`src/rtl/pipelined_fp_multiplier.sv`:
```
// Sign/exponent/mantissa FP multiplier: unpack+multiply, normalize, round+pack in three register stages.
// Latency 3 at one result per cycle; a single enable freezes every stage while the output is blocked.
module pipelined_fp_multiplier #(
    parameter int EXP_W  = 8,
    parameter int MAN_W  = 7,
    parameter bit SAT_EN = 1'b0,
    localparam int W     = 1 + EXP_W + MAN_W
) (
    input  logic         clk,
    input  logic         rst_n,
    input  logic         in_valid,
    output logic         in_ready,
    input  logic [W-1:0] in_a,
    input  logic [W-1:0] in_b,
    input  logic         in_rne,
    output logic         out_valid,
    input  logic         out_ready,
    output logic [W-1:0] out_p,
    output logic [3:0]   out_flags
);
    localparam int SIG_W = MAN_W + 1;
    localparam int PRD_W = 2 * SIG_W;
    localparam int NRM_W = PRD_W - 1;
    localparam int EW    = EXP_W + 2;

    typedef logic signed [EW-1:0] exp_t;
    typedef enum logic [1:0] {K_NUM, K_ZERO, K_INF, K_NAN} kind_t;

    localparam exp_t BIAS    = exp_t'((2 ** (EXP_W - 1)) - 1);
    localparam exp_t EXP_TOP = exp_t'((2 ** EXP_W) - 1);
    localparam exp_t ONE     = exp_t'(1);

    logic             s1_vld_q, s1_vld_d, s1_sign_q, s1_sign_d, s1_rne_q, s1_rne_d;
    kind_t            s1_kind_q, s1_kind_d;
    exp_t             s1_exp_q, s1_exp_d;
    logic [PRD_W-1:0] s1_prod_q, s1_prod_d;
    logic             s2_vld_q, s2_vld_d, s2_sign_q, s2_sign_d, s2_rne_q, s2_rne_d;
    logic             s2_stk_q, s2_stk_d;
    kind_t            s2_kind_q, s2_kind_d;
    exp_t             s2_exp_q, s2_exp_d;
    logic [NRM_W-1:0] s2_man_q, s2_man_d;
    logic             out_vld_q, out_vld_d;
    logic [W-1:0]     out_p_q, out_p_d;
    logic [3:0]       out_flags_q, out_flags_d;

    logic en;
    assign en        = !out_vld_q || out_ready;
    assign in_ready  = en;
    assign out_valid = out_vld_q;
    assign out_p     = out_p_q;
    assign out_flags = out_flags_q;

    // Stage 1: unpack, classify, exponent sum, significand product
    logic [EXP_W-1:0] a_exp, b_exp, a_eff, b_eff;
    logic [MAN_W-1:0] a_man, b_man;
    logic             a_sub, b_sub, a_max, b_max, a_zero, b_zero;

    always_comb begin
        a_exp  = in_a[W-2 -: EXP_W];
        b_exp  = in_b[W-2 -: EXP_W];
        a_man  = in_a[MAN_W-1:0];
        b_man  = in_b[MAN_W-1:0];
        a_sub  = (a_exp == '0);
        b_sub  = (b_exp == '0);
        a_max  = &a_exp;
        b_max  = &b_exp;
        a_zero = a_sub && !(|a_man);
        b_zero = b_sub && !(|b_man);
        a_eff  = a_sub ? EXP_W'(1) : a_exp;
        b_eff  = b_sub ? EXP_W'(1) : b_exp;

        s1_vld_d  = s1_vld_q;
        s1_sign_d = s1_sign_q;
        s1_rne_d  = s1_rne_q;
        s1_kind_d = s1_kind_q;
        s1_exp_d  = s1_exp_q;
        s1_prod_d = s1_prod_q;
        if (en) begin
            s1_vld_d  = in_valid;
            s1_sign_d = in_a[W-1] ^ in_b[W-1];
            s1_rne_d  = in_rne;
            s1_exp_d  = exp_t'({2'b00, a_eff}) + exp_t'({2'b00, b_eff}) - BIAS;
            s1_prod_d = PRD_W'({!a_sub, a_man}) * PRD_W'({!b_sub, b_man});
            if ((a_max && |a_man) || (b_max && |b_man) || (a_max && b_zero) || (b_max && a_zero))
                s1_kind_d = K_NAN;
            else if (a_max || b_max)
                s1_kind_d = K_INF;
            else if (a_zero || b_zero)
                s1_kind_d = K_ZERO;
            else
                s1_kind_d = K_NUM;
        end
    end

    // Stage 2: left shift is capped so the exponent never drops below 1 (subnormal range)
    exp_t lzc, sh;

    always_comb begin
        lzc = exp_t'(NRM_W);
        for (int i = 0; i < NRM_W; i++)
            if (s1_prod_q[i]) lzc = exp_t'(NRM_W - 1 - i);
        sh = '0;
        if (s1_exp_q > ONE)
            sh = (lzc < s1_exp_q - ONE) ? lzc : s1_exp_q - ONE;

        s2_vld_d  = s2_vld_q;
        s2_sign_d = s2_sign_q;
        s2_rne_d  = s2_rne_q;
        s2_kind_d = s2_kind_q;
        s2_exp_d  = s2_exp_q;
        s2_man_d  = s2_man_q;
        s2_stk_d  = s2_stk_q;
        if (en) begin
            s2_vld_d  = s1_vld_q;
            s2_sign_d = s1_sign_q;
            s2_rne_d  = s1_rne_q;
            s2_kind_d = s1_kind_q;
            if (s1_prod_q[PRD_W-1]) begin
                s2_man_d = s1_prod_q[PRD_W-1:1];
                s2_stk_d = s1_prod_q[0];
                s2_exp_d = s1_exp_q + ONE;
            end else begin
                s2_man_d = s1_prod_q[NRM_W-1:0] << sh;
                s2_stk_d = 1'b0;
                s2_exp_d = s1_exp_q - sh;
            end
        end
    end

    // Stage 3: round, range check, special-case override
    logic [SIG_W-1:0] sig;
    logic [SIG_W:0]   sig_r;
    logic             grd, rnd, stk, inc;
    exp_t             exp_r;
    logic [W-1:0]     p_res;
    logic [3:0]       f_res;

    always_comb begin
        sig   = s2_man_q[NRM_W-1 -: SIG_W];
        grd   = s2_man_q[MAN_W-1];
        rnd   = s2_man_q[MAN_W-2];
        stk   = (|s2_man_q[MAN_W-3:0]) || s2_stk_q;
        inc   = s2_rne_q && grd && (rnd || stk || sig[0]);
        sig_r = {1'b0, sig} + (SIG_W+1)'(inc);
        exp_r = s2_exp_q;
        if (sig_r[SIG_W]) begin
            sig_r = sig_r >> 1;
            exp_r = s2_exp_q + ONE;
        end

        p_res = {s2_sign_q, exp_r[EXP_W-1:0], sig_r[MAN_W-1:0]};
        f_res = {3'b000, grd || rnd || stk};
        if (exp_r >= EXP_TOP) begin
            f_res = 4'b0101;
            p_res = SAT_EN ? {s2_sign_q, {(EXP_W-1){1'b1}}, 1'b0, {MAN_W{1'b1}}}
                           : {s2_sign_q, {EXP_W{1'b1}}, {MAN_W{1'b0}}};
        end else if (exp_r < ONE || !sig_r[MAN_W]) begin
            f_res = {3'b001, (|sig) || grd || rnd || stk};
            p_res = {s2_sign_q, {(W-1){1'b0}}};
        end

        case (s2_kind_q)
            K_NAN: begin
                p_res = {1'b0, {EXP_W{1'b1}}, 1'b1, {(MAN_W-1){1'b0}}};
                f_res = 4'b1000;
            end
            K_INF: begin
                p_res = {s2_sign_q, {EXP_W{1'b1}}, {MAN_W{1'b0}}};
                f_res = 4'b0000;
            end
            K_ZERO: begin
                p_res = {s2_sign_q, {(W-1){1'b0}}};
                f_res = 4'b0000;
            end
            default: ;
        endcase

        out_vld_d   = out_vld_q;
        out_p_d     = out_p_q;
        out_flags_d = out_flags_q;
        if (en) begin
            out_vld_d   = s2_vld_q;
            out_p_d     = p_res;
            out_flags_d = f_res;
        end
    end

    always_ff @(posedge clk or negedge rst_n) begin
        if (!rst_n) begin
            s1_vld_q    <= 1'b0;
            s1_sign_q   <= 1'b0;
            s1_rne_q    <= 1'b0;
            s1_kind_q   <= K_NUM;
            s1_exp_q    <= '0;
            s1_prod_q   <= '0;
            s2_vld_q    <= 1'b0;
            s2_sign_q   <= 1'b0;
            s2_rne_q    <= 1'b0;
            s2_kind_q   <= K_NUM;
            s2_exp_q    <= '0;
            s2_man_q    <= '0;
            s2_stk_q    <= 1'b0;
            out_vld_q   <= 1'b0;
            out_p_q     <= '0;
            out_flags_q <= '0;
        end else begin
            s1_vld_q    <= s1_vld_d;
            s1_sign_q   <= s1_sign_d;
            s1_rne_q    <= s1_rne_d;
            s1_kind_q   <= s1_kind_d;
            s1_exp_q    <= s1_exp_d;
            s1_prod_q   <= s1_prod_d;
            s2_vld_q    <= s2_vld_d;
            s2_sign_q   <= s2_sign_d;
            s2_rne_q    <= s2_rne_d;
            s2_kind_q   <= s2_kind_d;
            s2_exp_q    <= s2_exp_d;
            s2_man_q    <= s2_man_d;
            s2_stk_q    <= s2_stk_d;
            out_vld_q   <= out_vld_d;
            out_p_q     <= out_p_d;
            out_flags_q <= out_flags_d;
        end
    end
endmodule
```
`config.mk`:
```
export PLATFORM = ihp-sg13g2
export DESIGN_NAME = pipelined_fp_multiplier
export DESIGN_NICKNAME = d
export VERILOG_FILES = /design/src/rtl/pipelined_fp_multiplier.sv
export SDC_FILE = /design/constraint.sdc
export NUM_CORES = 1
export LEC_CHECK = 0
export ABC_AREA = 1
export BUFFER_PORTS_ARGS = -buffer_cell sg13g2_buf_1
export CAP_MARGIN = 0
export CORE_ASPECT_RATIO = 0.9
export CORE_MARGIN = 22
export CORE_UTILIZATION = 55
export CTS_BUF_LIST = sg13g2_buf_8
export DETAILED_ROUTE_END_ITERATION = 8
export GPL_TIMING_DRIVEN = 0
export MAX_ROUTING_LAYER = Metal4
export PLACE_DENSITY = 0.77
export SYNTH_ARGS = -nofsm -noshare
export SYNTH_HDL_FRONTEND = slang
export SYNTH_SLANG_ARGS = --single-unit
```
`constraint.sdc`:
```
create_clock -name clk -period 2.45 [get_ports clk]
set_input_delay 0.245 -clock clk [delete_from_list [all_inputs] [get_ports clk]]
set_output_delay 0.245 -clock clk [all_outputs]
set_load 0.01 [all_outputs]
```
`ihp-sg13g2_excerpts/config.mk`:
```
# From ihp-sg13g2/config.mk (excerpt)
# The design's config.mk overrides what is set with ?=.
export DONT_USE_CELLS += \
sg13g2_lgcp_1 \
sg13g2_sighold \
sg13g2_slgcp_1 \
sg13g2_dfrbp_2
export MIN_ROUTING_LAYER    ?= Metal2
export MAX_ROUTING_LAYER    ?= Metal5
```
`ihp-sg13g2_excerpts/tech.lef`:
```
# From ihp-sg13g2/lef/sg13g2_tech.lef (excerpt)
LAYER Metal1
  TYPE ROUTING ;
  DIRECTION HORIZONTAL ;
  PITCH 0.42 ;
  WIDTH 0.16 ;
END Metal1
LAYER Metal2
  TYPE ROUTING ;
  DIRECTION VERTICAL ;
  PITCH 0.48 ;
  WIDTH 0.20 ;
END Metal2
LAYER Metal3
  TYPE ROUTING ;
  DIRECTION HORIZONTAL ;
  PITCH 0.42 ;
  WIDTH 0.20 ;
END Metal3
LAYER Metal4
  TYPE ROUTING ;
  DIRECTION VERTICAL ;
  PITCH 0.48 ;
  WIDTH 0.20 ;
END Metal4
LAYER Metal5
  TYPE ROUTING ;
  DIRECTION HORIZONTAL ;
  PITCH 0.42 ;
  WIDTH 0.20 ;
END Metal5
# From ihp-sg13g2/lef/sg13g2_stdcell.lef (excerpt)
SITE CoreSite
  CLASS CORE ;
  SIZE 0.48 BY 3.78 ;
END CoreSite
```
`ihp-sg13g2_excerpts/setRC.tcl`:
```
# From ihp-sg13g2/setRC.tcl (excerpt)
# Resistance in kohm and capacitance in pF, per um of wire. Final timing uses extracted values instead.
set_layer_rc -layer Metal2 -resistance 2.53519E-03 -capacitance 1.69121E-04
set_layer_rc -layer Metal3 -resistance 1.54329E-03 -capacitance 1.82832E-04
set_layer_rc -layer Metal4 -resistance 6.31424E-04 -capacitance 1.66454E-04
set_layer_rc -layer Metal5 -resistance 6.84051E-04 -capacitance 8.57431E-05
set_wire_rc -signal -resistance 2.07259E-03 -capacitance 1.73072E-04
set_wire_rc -clock -resistance 2.48603E-03 -capacitance 1.44812E-04
```
`ihp-sg13g2_excerpts/cells.lib`:
```
/* An excerpt, not the whole library; the values are those that the flow read. Cells: for some kinds
   of gate, the type with the most instances after synthesis of the first run. Some cells of the
   worst setup path after synthesis of the first run are included. Delay tables are given for some
   arcs of that path. Other cells, attributes and tables are omitted. */
/* ihp-sg13g2/lib/sg13g2_stdcell_typ_1p20V_25C.lib */
library (sg13g2_stdcell_typ_1p20V_25C) {
  delay_model : table_lookup;
  capacitive_load_unit (1,pf);
  leakage_power_unit : "1pW";
  time_unit : "1ns";
  voltage_unit : "1V";
  nom_temperature : 25;
  nom_voltage : 1.2;
  operating_conditions (sg13g2_stdcell_typ_1p20V_25C) {
    process : 1;
    temperature : 25;
    voltage : 1.2;
  }
  lu_table_template (TIMING_DELAY_7x7ds1) {
    variable_1 : input_net_transition;
    variable_2 : total_output_net_capacitance;
  }
  cell (sg13g2_buf_8) {
    area : 23.5872;
    pin (X) {
      direction : "output";
      function : "A";
      timing () {
        related_pin : "A";
        timing_sense : positive_unate;
        timing_type : combinational;
        cell_rise (TIMING_DELAY_7x7ds1) {
          index_1 ("0.0186, 0.0966, 0.174, 0.3294, 0.6408, 1.263, 2.5074");
          index_2 ("0.001, 0.1872, 0.312, 0.5184, 0.864, 1.44, 2.4");
          values ( \
            "0.0558704, 0.128711, 0.172578, 0.244419, 0.365035, 0.565099, 0.898737", \
            "0.0936785, 0.167695, 0.211413, 0.283443, 0.403843, 0.604508, 0.938082", \
            "0.118276, 0.194256, 0.23788, 0.309986, 0.430223, 0.630608, 0.964049", \
            "0.153844, 0.234287, 0.277558, 0.348997, 0.468887, 0.668695, 1.00243", \
            "0.202884, 0.292883, 0.335451, 0.406911, 0.526009, 0.725633, 1.05896", \
            "0.269509, 0.377137, 0.419155, 0.489546, 0.608051, 0.806617, 1.13888", \
            "0.359444, 0.487487, 0.536873, 0.606497, 0.725066, 0.923544, 1.25452" \
          );
        }
      }
    }
    pin (A) {
      direction : "input";
      capacitance : 0.00856578;
    }
  }
  cell (sg13g2_dfrbpq_1) {
    area : 48.9888;
    cell_leakage_power : 510.516;
    pin (Q) {
      direction : "output";
      function : "IQ";
    }
    pin (CLK) {
      direction : "input";
      capacitance : 0.00276968;
    }
    pin (D) {
      direction : "input";
      capacitance : 0.00141962;
    }
    pin (RESET_B) {
      direction : "input";
      capacitance : 0.00508666;
    }
    ff (IQ,IQN) {
      clear : "RESET_B'";
      clocked_on : "CLK";
      next_state : "D";
    }
  }
  cell (sg13g2_inv_1) {
    area : 5.4432;
    cell_leakage_power : 63.0032;
    pin (Y) {
      direction : "output";
      function : "!(A)";
    }
    pin (A) {
      direction : "input";
      capacitance : 0.00286745;
    }
  }
  cell (sg13g2_inv_2) {
    area : 7.2576;
    pin (Y) {
      direction : "output";
      function : "!(A)";
      timing () {
        related_pin : "A";
        timing_sense : negative_unate;
        timing_type : combinational;
        cell_fall (TIMING_DELAY_7x7ds1) {
          index_1 ("0.0186, 0.0966, 0.174, 0.3294, 0.6408, 1.263, 2.5074");
          index_2 ("0.001, 0.0468, 0.078, 0.1296, 0.216, 0.36, 0.6");
          values ( \
            "0.0173028, 0.0716669, 0.106156, 0.163123, 0.258475, 0.417396, 0.68226", \
            "0.0342181, 0.117249, 0.15504, 0.213225, 0.308645, 0.46743, 0.732307", \
            "0.0429622, 0.15119, 0.195612, 0.259395, 0.357625, 0.516723, 0.781222", \
            "0.0539328, 0.201876, 0.259013, 0.336465, 0.4471, 0.613105, 0.878538", \
            "0.0687964, 0.27678, 0.354385, 0.456963, 0.594909, 0.787725, 1.07158", \
            "0.0883517, 0.380479, 0.491683, 0.632519, 0.819937, 1.06572, 1.40555", \
            "0.113438, 0.515765, 0.676644, 0.88139, 1.14059, 1.48104, 1.92428" \
          );
        }
      }
    }
    pin (A) {
      direction : "input";
      capacitance : 0.00567488;
    }
  }
  cell (sg13g2_nand2_1) {
    area : 7.2576;
    cell_leakage_power : 81.2456;
    pin (Y) {
      direction : "output";
      function : "!(A*B)";
      timing () {
        related_pin : "B";
        timing_sense : negative_unate;
        timing_type : combinational;
        cell_fall (TIMING_DELAY_7x7ds1) {
          index_1 ("0.0186, 0.0966, 0.174, 0.3294, 0.6408, 1.263, 2.5074");
          index_2 ("0.001, 0.0234, 0.039, 0.0648, 0.108, 0.18, 0.3");
          values ( \
            "0.0350609, 0.128175, 0.191859, 0.297118, 0.473446, 0.766725, 1.25585", \
            "0.0596944, 0.16506, 0.229528, 0.335047, 0.5114, 0.805367, 1.2942", \
            "0.0739712, 0.196359, 0.264002, 0.370969, 0.547623, 0.84148, 1.33094", \
            "0.0923331, 0.247586, 0.323694, 0.43819, 0.618674, 0.913244, 1.40263", \
            "0.116725, 0.327295, 0.421046, 0.55329, 0.750662, 1.05624, 1.54838", \
            "0.151386, 0.445147, 0.56843, 0.735453, 0.970356, 1.31214, 1.83084", \
            "0.202186, 0.606791, 0.781096, 1.00635, 1.30755, 1.72415, 2.31785" \
          );
        }
      }
    }
    pin (A) {
      direction : "input";
      capacitance : 0.00288593;
    }
    pin (B) {
      direction : "input";
      capacitance : 0.00297812;
    }
  }
  cell (sg13g2_nor2_1) {
    area : 7.2576;
    cell_leakage_power : 82.9235;
    pin (Y) {
      direction : "output";
      function : "!(A+B)";
    }
    pin (A) {
      direction : "input";
      capacitance : 0.00304068;
    }
    pin (B) {
      direction : "input";
      capacitance : 0.00291906;
    }
  }
  cell (sg13g2_o21ai_1) {
    area : 9.072;
    cell_leakage_power : 126.64;
    pin (Y) {
      direction : "output";
      function : "!((A1+A2)*B1)";
    }
    pin (A1) {
      direction : "input";
      capacitance : 0.00337155;
    }
    pin (A2) {
      direction : "input";
      capacitance : 0.0033406;
    }
    pin (B1) {
      direction : "input";
      capacitance : 0.00320963;
    }
  }
}
```
-- The excerpt's cells in the synthesized netlist of the first run
- instances and area (library cell ; count ; area of all instances (µm²)):
    nand2_1 ; 238 ; 1727.3
    inv_1 ; 139 ; 756.6
    nor2_1 ; 97 ; 704.0
    o21ai_1 ; 90 ; 816.5
    dfrbpq_1 ; 83 ; 4066.1
    buf_8 ; 14 ; 330.2
    inv_2 ; 10 ; 72.6
    other types (28) ; 477 ; 5313.5
    total ; 1148 ; 13786.8

-- Worst setup path after synthesis of the first run, arc by arc
No wires, ideal clock.
- path type: register to register
- clock arrival at the launching flip-flop: 0.0000 ns
- arcs (library cell ; arc ; transitions ; input slew (ns) ; output load (pF) ; cell delay (ns)):
    dfrbpq_1 ; CLK -> Q ; rise -> rise ; 0.0000 ; 0.0059 ; 0.1616
    nand2_1 ; B -> Y ; rise -> fall ; 0.0360 ; 0.0061 ; 0.0625
    nor2_1 ; B -> Y ; fall -> rise ; 0.0496 ; 0.0058 ; 0.0738
    inv_2 ; A -> Y ; rise -> fall ; 0.0711 ; 0.0086 ; 0.0409
    nor2_1 ; B -> Y ; fall -> rise ; 0.0283 ; 0.0029 ; 0.0498
    inv_1 ; A -> Y ; rise -> fall ; 0.0447 ; 0.0086 ; 0.0472
    nor2_1 ; B -> Y ; fall -> rise ; 0.0371 ; 0.0029 ; 0.0525
    inv_1 ; A -> Y ; rise -> fall ; 0.0464 ; 0.0086 ; 0.0478
    nor2_1 ; B -> Y ; fall -> rise ; 0.0375 ; 0.0058 ; 0.0699
    inv_2 ; A -> Y ; rise -> fall ; 0.0690 ; 0.0086 ; 0.0403
    nor2_1 ; B -> Y ; fall -> rise ; 0.0279 ; 0.0058 ; 0.0667
    inv_2 ; A -> Y ; rise -> fall ; 0.0674 ; 0.0086 ; 0.0399
    [10 not listed] ; - ; - ; - ; - ; -
    nor2_2 ; B -> Y ; fall -> rise ; 0.0297 ; 0.0109 ; 0.0650
    inv_2 ; A -> Y ; rise -> fall ; 0.0642 ; 0.0055 ; 0.0341
    nor2_2 ; B -> Y ; fall -> rise ; 0.0226 ; 0.0080 ; 0.0537
    inv_1 ; A -> Y ; rise -> fall ; 0.0537 ; 0.0082 ; 0.0495
    nor3_2 ; C -> Y ; fall -> rise ; 0.0378 ; 0.0080 ; 0.0841
    nand2_1 ; A -> Y ; rise -> fall ; 0.0891 ; 0.0050 ; 0.0708
    xor2_1 ; B -> X ; fall -> rise ; 0.0533 ; 0.0085 ; 0.1075
    and3_1 ; B -> X ; rise -> rise ; 0.0993 ; 0.0081 ; 0.1547
    and2_1 ; A -> X ; rise -> rise ; 0.0522 ; 0.0087 ; 0.1040
    buf_8 ; A -> X ; rise -> rise ; 0.0493 ; 0.0204 ; 0.0784
    nand3_1 ; A -> Y ; rise -> fall ; 0.0251 ; 0.0032 ; 0.0593
    o21ai_1 ; A2 -> Y ; fall -> rise ; 0.0538 ; 0.0014 ; 0.0747
- data arrival time: 2.3604 ns
- data required time: 2.3224 ns
- setup slack: -0.0380 ns

==> results.md, run 1 <==
- Proportion of synthesized chip area in sequential cells: 29.5%
- Largest net degree at the start of global routing: 17
- Row cnt: 39
- Main synth FF type: dfrbpq_1
- DP Area: 0.0145 mm^2
- Unrepaired setup endpoints after global routing: yes
- Vias after detailed routing: 9,175
- Slew headroom: 85.5%
- CTS tree: done
- Final Skew: 8.32 ps
- R2R cell count: 33
- Slowest cell delay on critical path: 200 ps
- Hold Crit Class: in2reg
- Final period util: 117%
- Worst flop-to-flop path endpoint: out_p[0]
- Count of final hold-check violations: 0
- RR Startpoint: s2_rne_q
- GRT overflow: 0
- CTS Buffer Depth: 2
- Failing checks: fanout limit, setup timing
- Startpoint Class: flip-flop
- Nets: 1,533
- Final setup vio count: 46
- Clock Sinks: 83
- Initial Util: 56.2%
- Max-cap violations: 0
- WS Path Type: reg2reg
- Max-fanout violation count: 1
- Detailed placer's ending HPWL: 23,100 um
- Post-layout util: 72.3%
- Status: complete, but fails checks
- Root Buffer: buf_8
- Total number of yosys warnings: 1
- Finished Cell Area: 0.0178 mm^2
- Fill count: 1,127
- Mapped cell area: 0.0138 mm^2
- CP arrival: 2960 ps
- Flop-to-flop setup slack: -430 ps
- Netlist cell types: 35
- Pwr dens: 478 mW/mm^2
- Clk slew on worst S/H paths: 30 ps
- Area of the multi-input gates: 0.00871 mm^2
- Max FO, Critical Path: 7
- Vias in the first global route: 8,449
- Final Max Slew Viols: 0
- F_max: 348 MHz
- Syn_nets: 1,185
- Area delta synth->final: 28.8%
- Drt via density: 6.09
- P_leak: 556 nW
- PortBufs: 44
- Die area: 0.0410 mm^2
- Worst Path Required: 2530 ps
- Ports: 59
- CP startpoint: s2_rne_q
- Initial antenna violation count: 0
- Worst-margin pin slew: 364 ps
- H-tree depth: 4
- Num tapcells: 0
- Die Wd: 211 um
- Antenna Violating Nets Remaining: 0
- Drt total wl: 36,300 um
- CP endpoint kind: flip-flop
- DRC viols: 0
- Core area: 0.0246 mm^2
- Global-route wire length before repair: 53,400 um
- Design Power: 8.49 mW
- Tmin final: 2880 ps
- Pre-antenna DRT Iters: 5
- Final worst slack: -427 ps
- Layout cell share with drive strength beyond 1: 17.1%
- Initial detailed-routing violation count: 740
- Overall Global Routing Usage: 15.5%
- Skew-Pair Late Insertion Delay: 240 ps
- Average cell area after synthesis: 12.0 um^2
- WHS: 199 ps
- Most used cell, CP: nor2_2
- WL per Instance: 24.1 um
- Syn Inst Count: 1,148
- Routability cong.: 0.702
- Worst path slowest cell: dfrbpq_2
- Critical path endpoint: out_p[0]
- Die Ht: 194 um
- #FFs+latches synth: 83
- Number of buffers created by CTS: 17
- Diodes inserted: 0
- Seq. cell area: 0.00408 mm^2
- Peak supply drop: 9.31 mV
-- worst max-delay path, delay by kind of cell (launching register included) --
family                    cells  cell delay, ps
xor gates and xnor gates      1             110
and+or+nand+nor              19            1720
AOI/OAI and AO/OA             1              90
buffers and inverters        12             600
DFF                           1             200
-- cell usage in the layout (no fill, tap or decap), types with 33 or more instances in the layout --
master	Yosys	routed
o21ai_1	90	90
nand2_1	238	168
nand2_2	16	86
nor2_1	97	74
xor2_1	49	49
dfrbpq_1	83	78
buf_1	22	307
buf_8	14	47
inv_1	139	142
a21oi_1	59	49
xnor2_1	71	71
nor2_2	10	33
nand3_1	66	66
-- per-stage QoR --
| stage | TNS, ps | setup slack (ps) | cells |
|---|---|---|---|
| 6_report | -11050 | -427 | 1507 |
| 5_1_grt | -19600 | -615 | 1507 |
| 4_1_cts | -632 | -140 | 1458 |
| 3_5_place_dp | -11880 | -675 | 1243 |
| 3_3_place_gp | -6720 | -446 | 1192 |
| 2_1_floorplan | -20.5 | -20.5 | 1148 |
-- timing repair --
item,4_1_cts,5_1_grt
endpoints found under the setup margin,44,49
setup buffers,190,91
resized for setup,93,116
pin swaps,59,112
endpoints found under the hold margin,0,0
hold buffers,0,0
-- cells in the mapped netlist, types with 2 or more instances --
library cell    n  share of area (%)
a21o_1          7               0.64
a21oi_1        59                3.9
a221oi_1        3               0.32
a22oi_1        23                1.8
and2_1         14               0.92
buf_1          22                1.2
buf_2           4               0.26
buf_4           4               0.42
buf_8          14                2.4
dfrbpq_1       83                 29
inv_1         139                5.5
inv_2          10               0.53
inv_4           2               0.16
mux2_1          7               0.92
nand2_1       238                 13
nand2_2        16                1.3
nand2b_1       27                1.8
nand2b_2        2               0.21
nand3_1        66                4.3
nand3b_1       15                1.4
nand4_1        11               0.87
nor2_1         97                5.1
nor2_2         10               0.79
nor2b_1        25                1.6
nor3_1         18                1.2
nor3_2          2               0.24
nor4_1         14                1.1
o21ai_1        90                5.9
or2_1           2               0.13
xnor2_1        71                7.5
xor2_1         49                5.2
-- layer usage --
metal	vias up	routed length (um)	track usage, %
Metal2	4136	17600	27.8
Metal3	578	14800	16.6
Metal1	4461	-	-
Metal4	0	3900	1.72
Metal5	-	0	-
-- where the power goes --
group / switching [mW] / internal (mW) / total, mW
combinational: 2.63 / 2.10 / 4.72
clock: 0.389 / 0.521 / 0.911
sequential: 0.252 / 2.60 / 2.85
total: 3.27 / 5.22 / 8.49
-- flip-flops by register name, summed over array words and instances (netlist names), 2 cells and up --
signal	count
s1_prod_q	16
s2_kind_q	2
out_p	16
out_flags	4
s1_kind_q	2
s2_man_q	15
s2_exp_q	10
s1_exp_q	10
-- kinds of logic after synthesis --
group / count (synthesis) / synth area share (%)
compound gates: 182 / 12.6
xor+xnor: 120 / 12.6
buf+inv: 197 / 10.6
flops: 83 / 29.5
mux: 8 / 1.07
simple gates: 558 / 33.6
-- worst min path at each step --
stage / from / end / slack [ps] / cells past startpoint
finish: in_rne / s1_rne_q / 200 / 2
global route: in_rne / s1_rne_q / 180 / 2
CTS: in_rne / s1_rne_q / 190 / 2
floorplan: s1_vld_q / s2_vld_q / 270 / 2
global placement: out_p[4] / out_p[4] / 280 / 2
detailed placement: out_p[3] / out_p[3] / 280 / 2
-- area by class of cell --
cell class,instances,share of cell area [%]
inverter,152,5.04
timing repair buffer,331,16.5
buffer,43,3.78
clock buffer,17,2.26
clock inverter,13,0.399
multi-input combinational,868,49.0
sequential,83,23.0
(Power assumes the default switching activity.)
==> inputs of run 2 (changes only) <==
- RECOVER_POWER: not set -> 100
==> results.md, run 2 (synthesized netlist as in run 1, its figures left out) <==
- Status: complete, but fails checks
- Failing checks: fanout limit, setup timing
- Count of final hold-check violations: 0
- WL per Instance: 24.1 um
- Tmin final: 2890 ps
- Root Buffer: buf_8
- P_leak: 558 nW
- Slowest cell delay on critical path: 200 ps
- DP Area: 0.0145 mm^2
- CP arrival: 2990 ps
- Diodes inserted: 0
- Detailed placer's ending HPWL: 23,100 um
- Die area: 0.0410 mm^2
- Max FO, Critical Path: 3
- CP endpoint kind: flip-flop
- Routability cong.: 0.702
- Area delta synth->final: 28.2%
- Initial antenna violation count: 0
- Overall Global Routing Usage: 15.5%
- Die Wd: 211 um
- Drt via density: 6.05
- Ports: 59
- Post-CTS Hold Buffers: 0
- Clock Sinks: 83
- Worst path slowest cell: dfrbpq_2
- Largest net degree at the start of global routing: 17
- Antenna Violating Nets Remaining: 0
- Pwr dens: 479 mW/mm^2
- F_max: 346 MHz
- Skew-Pair Late Insertion Delay: 240 ps
- Most used cell, CP: nor2_2
- DRC viols: 0
- Clk slew on worst S/H paths: 30 ps
- Global-route wire length before repair: 53,400 um
- Peak supply drop: 9.28 mV
- Final Skew: 8.18 ps
- Finished Cell Area: 0.0177 mm^2
- Startpoint Class: flip-flop
- PortBufs: 44
- WHS: 198 ps
- CTS tree: done
- Vias in the first global route: 8,449
- Design Power: 8.46 mW
- Slew headroom: 86.4%
- Most common cell after layout, fill and taps aside: buf_1
- Worst Path Required: 2540 ps
- Most frequent cells in the layout: buf_1 (312), nand2_1 (171), inv_1 (143), o21ai_1 (90), nand2_2 (83)
- Initial detailed-routing violation count: 742
- Drt total wl: 36,300 um
- Hold Crit Class: in2reg
- Unrepaired setup endpoints after global routing: yes
- Die Ht: 194 um
- Fill count: 1,134
- GRT overflow: 0
- Core area: 0.0246 mm^2
- Area of the multi-input gates: 0.00869 mm^2
- Num tapcells: 0
- WS Path Type: reg2reg
- H-tree depth: 4
- Final worst slack: -443 ps
- CTS Buffer Depth: 2
- Final period util: 118%
- Initial Util: 56.2%
- Final Max Slew Viols: 0
- Max-fanout violation count: 1
- Max-cap violations: 0
- Metal4 wire len: 4130 um
- Max Used Layer: Metal4
- Layout cell share with drive strength beyond 1: 16.3%
- Vias after detailed routing: 9,124
- Pre-antenna DRT Iters: 5
- Row cnt: 39
- Metal2 Wirelength: 17,400 um
- Seq. cell area: 0.00408 mm^2
- Number of buffers created by CTS: 17
- Routed wl Metal3: 14,800 um
- Final setup vio count: 46
- Worst-margin pin slew: 340 ps
- Nets: 1,533
==> run 2: cell count changes in the layout (fill, tap and decap cells not counted) <==
cell,delta
buf_1,+5
inv_1,+1
nor2b_2,-1
nand2_1,+3
nor2b_1,+1
buf_4,-1
buf_2,-1
a21oi_1,+1
a21oi_2,-1
nand2_2,-3
inv_4,-1
buf_8,-3
==> run 2: where the power goes <==
part | internal, mW | switching, mW
logic | 2.08 | 2.61
clock network | 0.521 | 0.389
registers | 2.60 | 0.252
total | 5.20 | 3.26
==> run 2: final timing paths <==
| check | start | to | slack [ps] | depth (start not counted) |
|---|---|---|---|---|
| max | s2_rne_q | out_flags[1] | -440 | 33 |
| min | in_rne | s1_rne_q | 200 | 2 |
| max reg2reg | s2_rne_q | out_flags[1] | -440 | 33 |
| min reg2reg | out_p[3] | out_p[3] | 290 | 2 |
| max in group asynchronous | rst_n | s2_man_q[9] | 1470 | 4 |
| min in group asynchronous | rst_n | s1_exp_q[9] | 410 | 2 |
==> run 2: layer usage <==
| layer | up-vias | global-route usage, % |
|---|---|---|
| Metal2 | 4063 | 27.8 |
| Metal4 | 0 | 1.72 |
| Metal1 | 4455 | - |
| Metal3 | 606 | 16.6 |
| Metal5 | - | - |
==> run 2: final cells by class <==
class	count	area share, %
clock buffer	17	2.27
buffer	43	3.48
sequential	83	23.1
clock inverter	13	0.400
timing repair buffer	331	16.6
inverter	152	5.03
multi-input combinational	868	49.2
==> run 2: timing repair <==
item	4_1_cts	5_1_grt
gates resized for setup	93	116
setup buffers	190	91
hold endpoints to repair	0	0
setup endpoints to repair	44	49
pin swaps	59	112
==> run 2: metrics by stage <==
| step | setup slack (ps) | util (%) | instances | setup TNS [ps] |
|---|---|---|---|---|
| 2_1_floorplan | -20.5 | - | 1148 | -20.5 |
| 3_3_place_gp | -446 | 57.5 | 1192 | -6720 |
| 3_5_place_dp | -675 | 59.0 | 1243 | -11880 |
| 4_1_cts | -140 | 68.4 | 1458 | -632 |
| 5_1_grt | -615 | 72.0 | 1507 | -21270 |
| 6_report | -443 | 72.0 | 1507 | -12660 |
==> run 2: worst max-delay path, delay by kind of cell (launching register included) <==
kind                   cells  cell delay [ps]
AND/OR/NAND/NOR           19             1710
buffers and inverters     12              610
flip-flops                 1              200
XOR/XNOR                   1              150
AO/OA/AOI/OAI              1               80
==> inputs of run 3 (changes only) <==
- CTS_BUF_LIST: sg13g2_buf_8 -> not set
==> results.md, run 3 (synthesized netlist as in run 1, its figures left out) <==
- Die area: 0.0410 mm^2
- Routability cong.: 0.702
- Most common cell after layout, fill and taps aside: buf_1
- Status: complete, but fails checks
- Diodes inserted: 0
- Die Ht: 194 um
- Initial detailed-routing violation count: 624
- Number of buffers created by CTS: 17
- Die Wd: 211 um
- Max-cap violations: 0
- Slowest cell delay on critical path: 210 ps
- Final setup vio count: 43
- Ports: 59
- Worst Path Required: 2620 ps
- Clock Sinks: 83
- Area delta synth->final: 28.8%
- Overall Global Routing Usage: 15.4%
- Core area: 0.0246 mm^2
- CTS tree: done
- Post-layout util: 72.3%
- Largest net degree at the start of global routing: 17
- Pwr dens: 510 mW/mm^2
- Row cnt: 39
- DRC viols: 0
- Clk slew on worst S/H paths: 30 ps
- Vias in the first global route: 8,267
- Nets: 1,483
- Unrepaired setup endpoints after global routing: yes
- Skew-Pair Late Insertion Delay: 300 ps
- Most frequent cells in the layout: buf_1 (263), nand2_1 (176), inv_1 (139), o21ai_1 (90), dfrbpq_1 (79)
- Peak supply drop: 9.97 mV
- WS Path Type: reg2reg
- Initial antenna violation count: 0
- P_leak: 559 nW
- Count of final hold-check violations: 0
- Most used cell, CP: nor2_2
- H-tree depth: 4
- F_max: 343 MHz
- Antenna Violating Nets Remaining: 0
- Max FO, Critical Path: 7
- Final period util: 119%
- Final worst slack: -466 ps
- Tmin final: 2920 ps
- Detailed placer's ending HPWL: 23,100 um
- Num tapcells: 0
- Max-fanout violation count: 1
- Vias after detailed routing: 8,945
- Slew headroom: 87.0%
- Worst-margin pin slew: 325 ps
- Failing checks: fanout limit, setup timing
- Layout cell share with drive strength beyond 1: 16.5%
- Root Buffer: buf_8
- CTS Buffer Depth: 2
- Hold Crit Class: in2reg
- Worst path slowest cell: dfrbpq_2
- Initial Util: 56.2%
- Design Power: 9.05 mW
- Final Max Slew Viols: 0
- CP arrival: 3080 ps
- Pre-antenna DRT Iters: 5
- GRT overflow: 0
- CP endpoint kind: flip-flop
- Final Skew: 5.34 ps
- Setup_tns: -10,950 ps
- Startpoint Class: flip-flop
- WL per Instance: 24.5 um
- PortBufs: 44
- Drt via density: 6.14
- Drt total wl: 35,800 um
- Global-route wire length before repair: 52,900 um
[run 3: path summary, 6_finish.rpt]
kind | startpoint | slack, ps | cells past startpoint | endpoint
setup / recovery | s2_rne_q | -470 | 33 | out_p[1]
max in group asynchronous | rst_n | 1550 | 4 | out_p[0]
hold reg to reg | out_p[3] | 290 | 2 | out_p[3]
hold / removal | in_rne | 140 | 2 | s1_rne_q
min in group asynchronous | rst_n | 330 | 2 | s1_exp_q[9]
setup reg to reg | s2_rne_q | -470 | 33 | out_p[1]
[run 3: per-stage QoR]
step / cells / setup WS (ps) / area [um^2] / hold slack, ps
floorplan: 1148 / -20.5 / 13800 / 268
global placement: 1192 / -446 / 14100 / 276
detailed placement: 1243 / -675 / 14500 / 280
CTS: 1424 / -71.7 / 17000 / 125
global route: 1457 / -650 / 17800 / 121
finish: 1457 / -466 / 17800 / 136
[run 3: critical path, delay by kind of cell, from the launching register on]
kind / cells / cell delay [ps]
AOI/OAI and AO/OA: 1 / 110
and+or+nand+nor: 19 / 1760
buffers and inverters: 12 / 580
xor gates and xnor gates: 1 / 140
DFF: 1 / 210
[run 3: repair_timing]
| action | 4_1_cts | 5_1_grt |
|---|---|---|
| gates cloned | 0 | 0 |
| setup endpoints to repair | 44 | 49 |
| pin swaps | 64 | 106 |
| endpoints found under the hold margin | 0 | 0 |
| resized for setup | 108 | 113 |
| setup buffers | 155 | 72 |
| hold buffers | 0 | 0 |
[run 3: final cells by class]
type | count | area [um^2]
multi-input cells | 868 | 8670
flip-flops and latches | 83 | 4070
plain buffers | 42 | 628
repair buffers | 282 | 2670
clock inverters | 13 | 70.8
inverters | 152 | 900
fillers | 1141 | 6790
clock buffers | 17 | 749
[run 3: metal layers]
layer / routed length [um] / GRT usage, % / up-vias
Metal5: 0 / - / -
Metal4: 3380 / 0.827 / 0
Metal3: 15000 / 16.9 / 550
Metal2: 17400 / 28.1 / 4045
Metal1: - / - / 4350
[run 3: report_power, final]
part	switching, mW	internal [mW]
Combinational	2.63	2.10
Sequential	0.250	2.60
Clock	0.474	0.993
Total	3.35	5.70
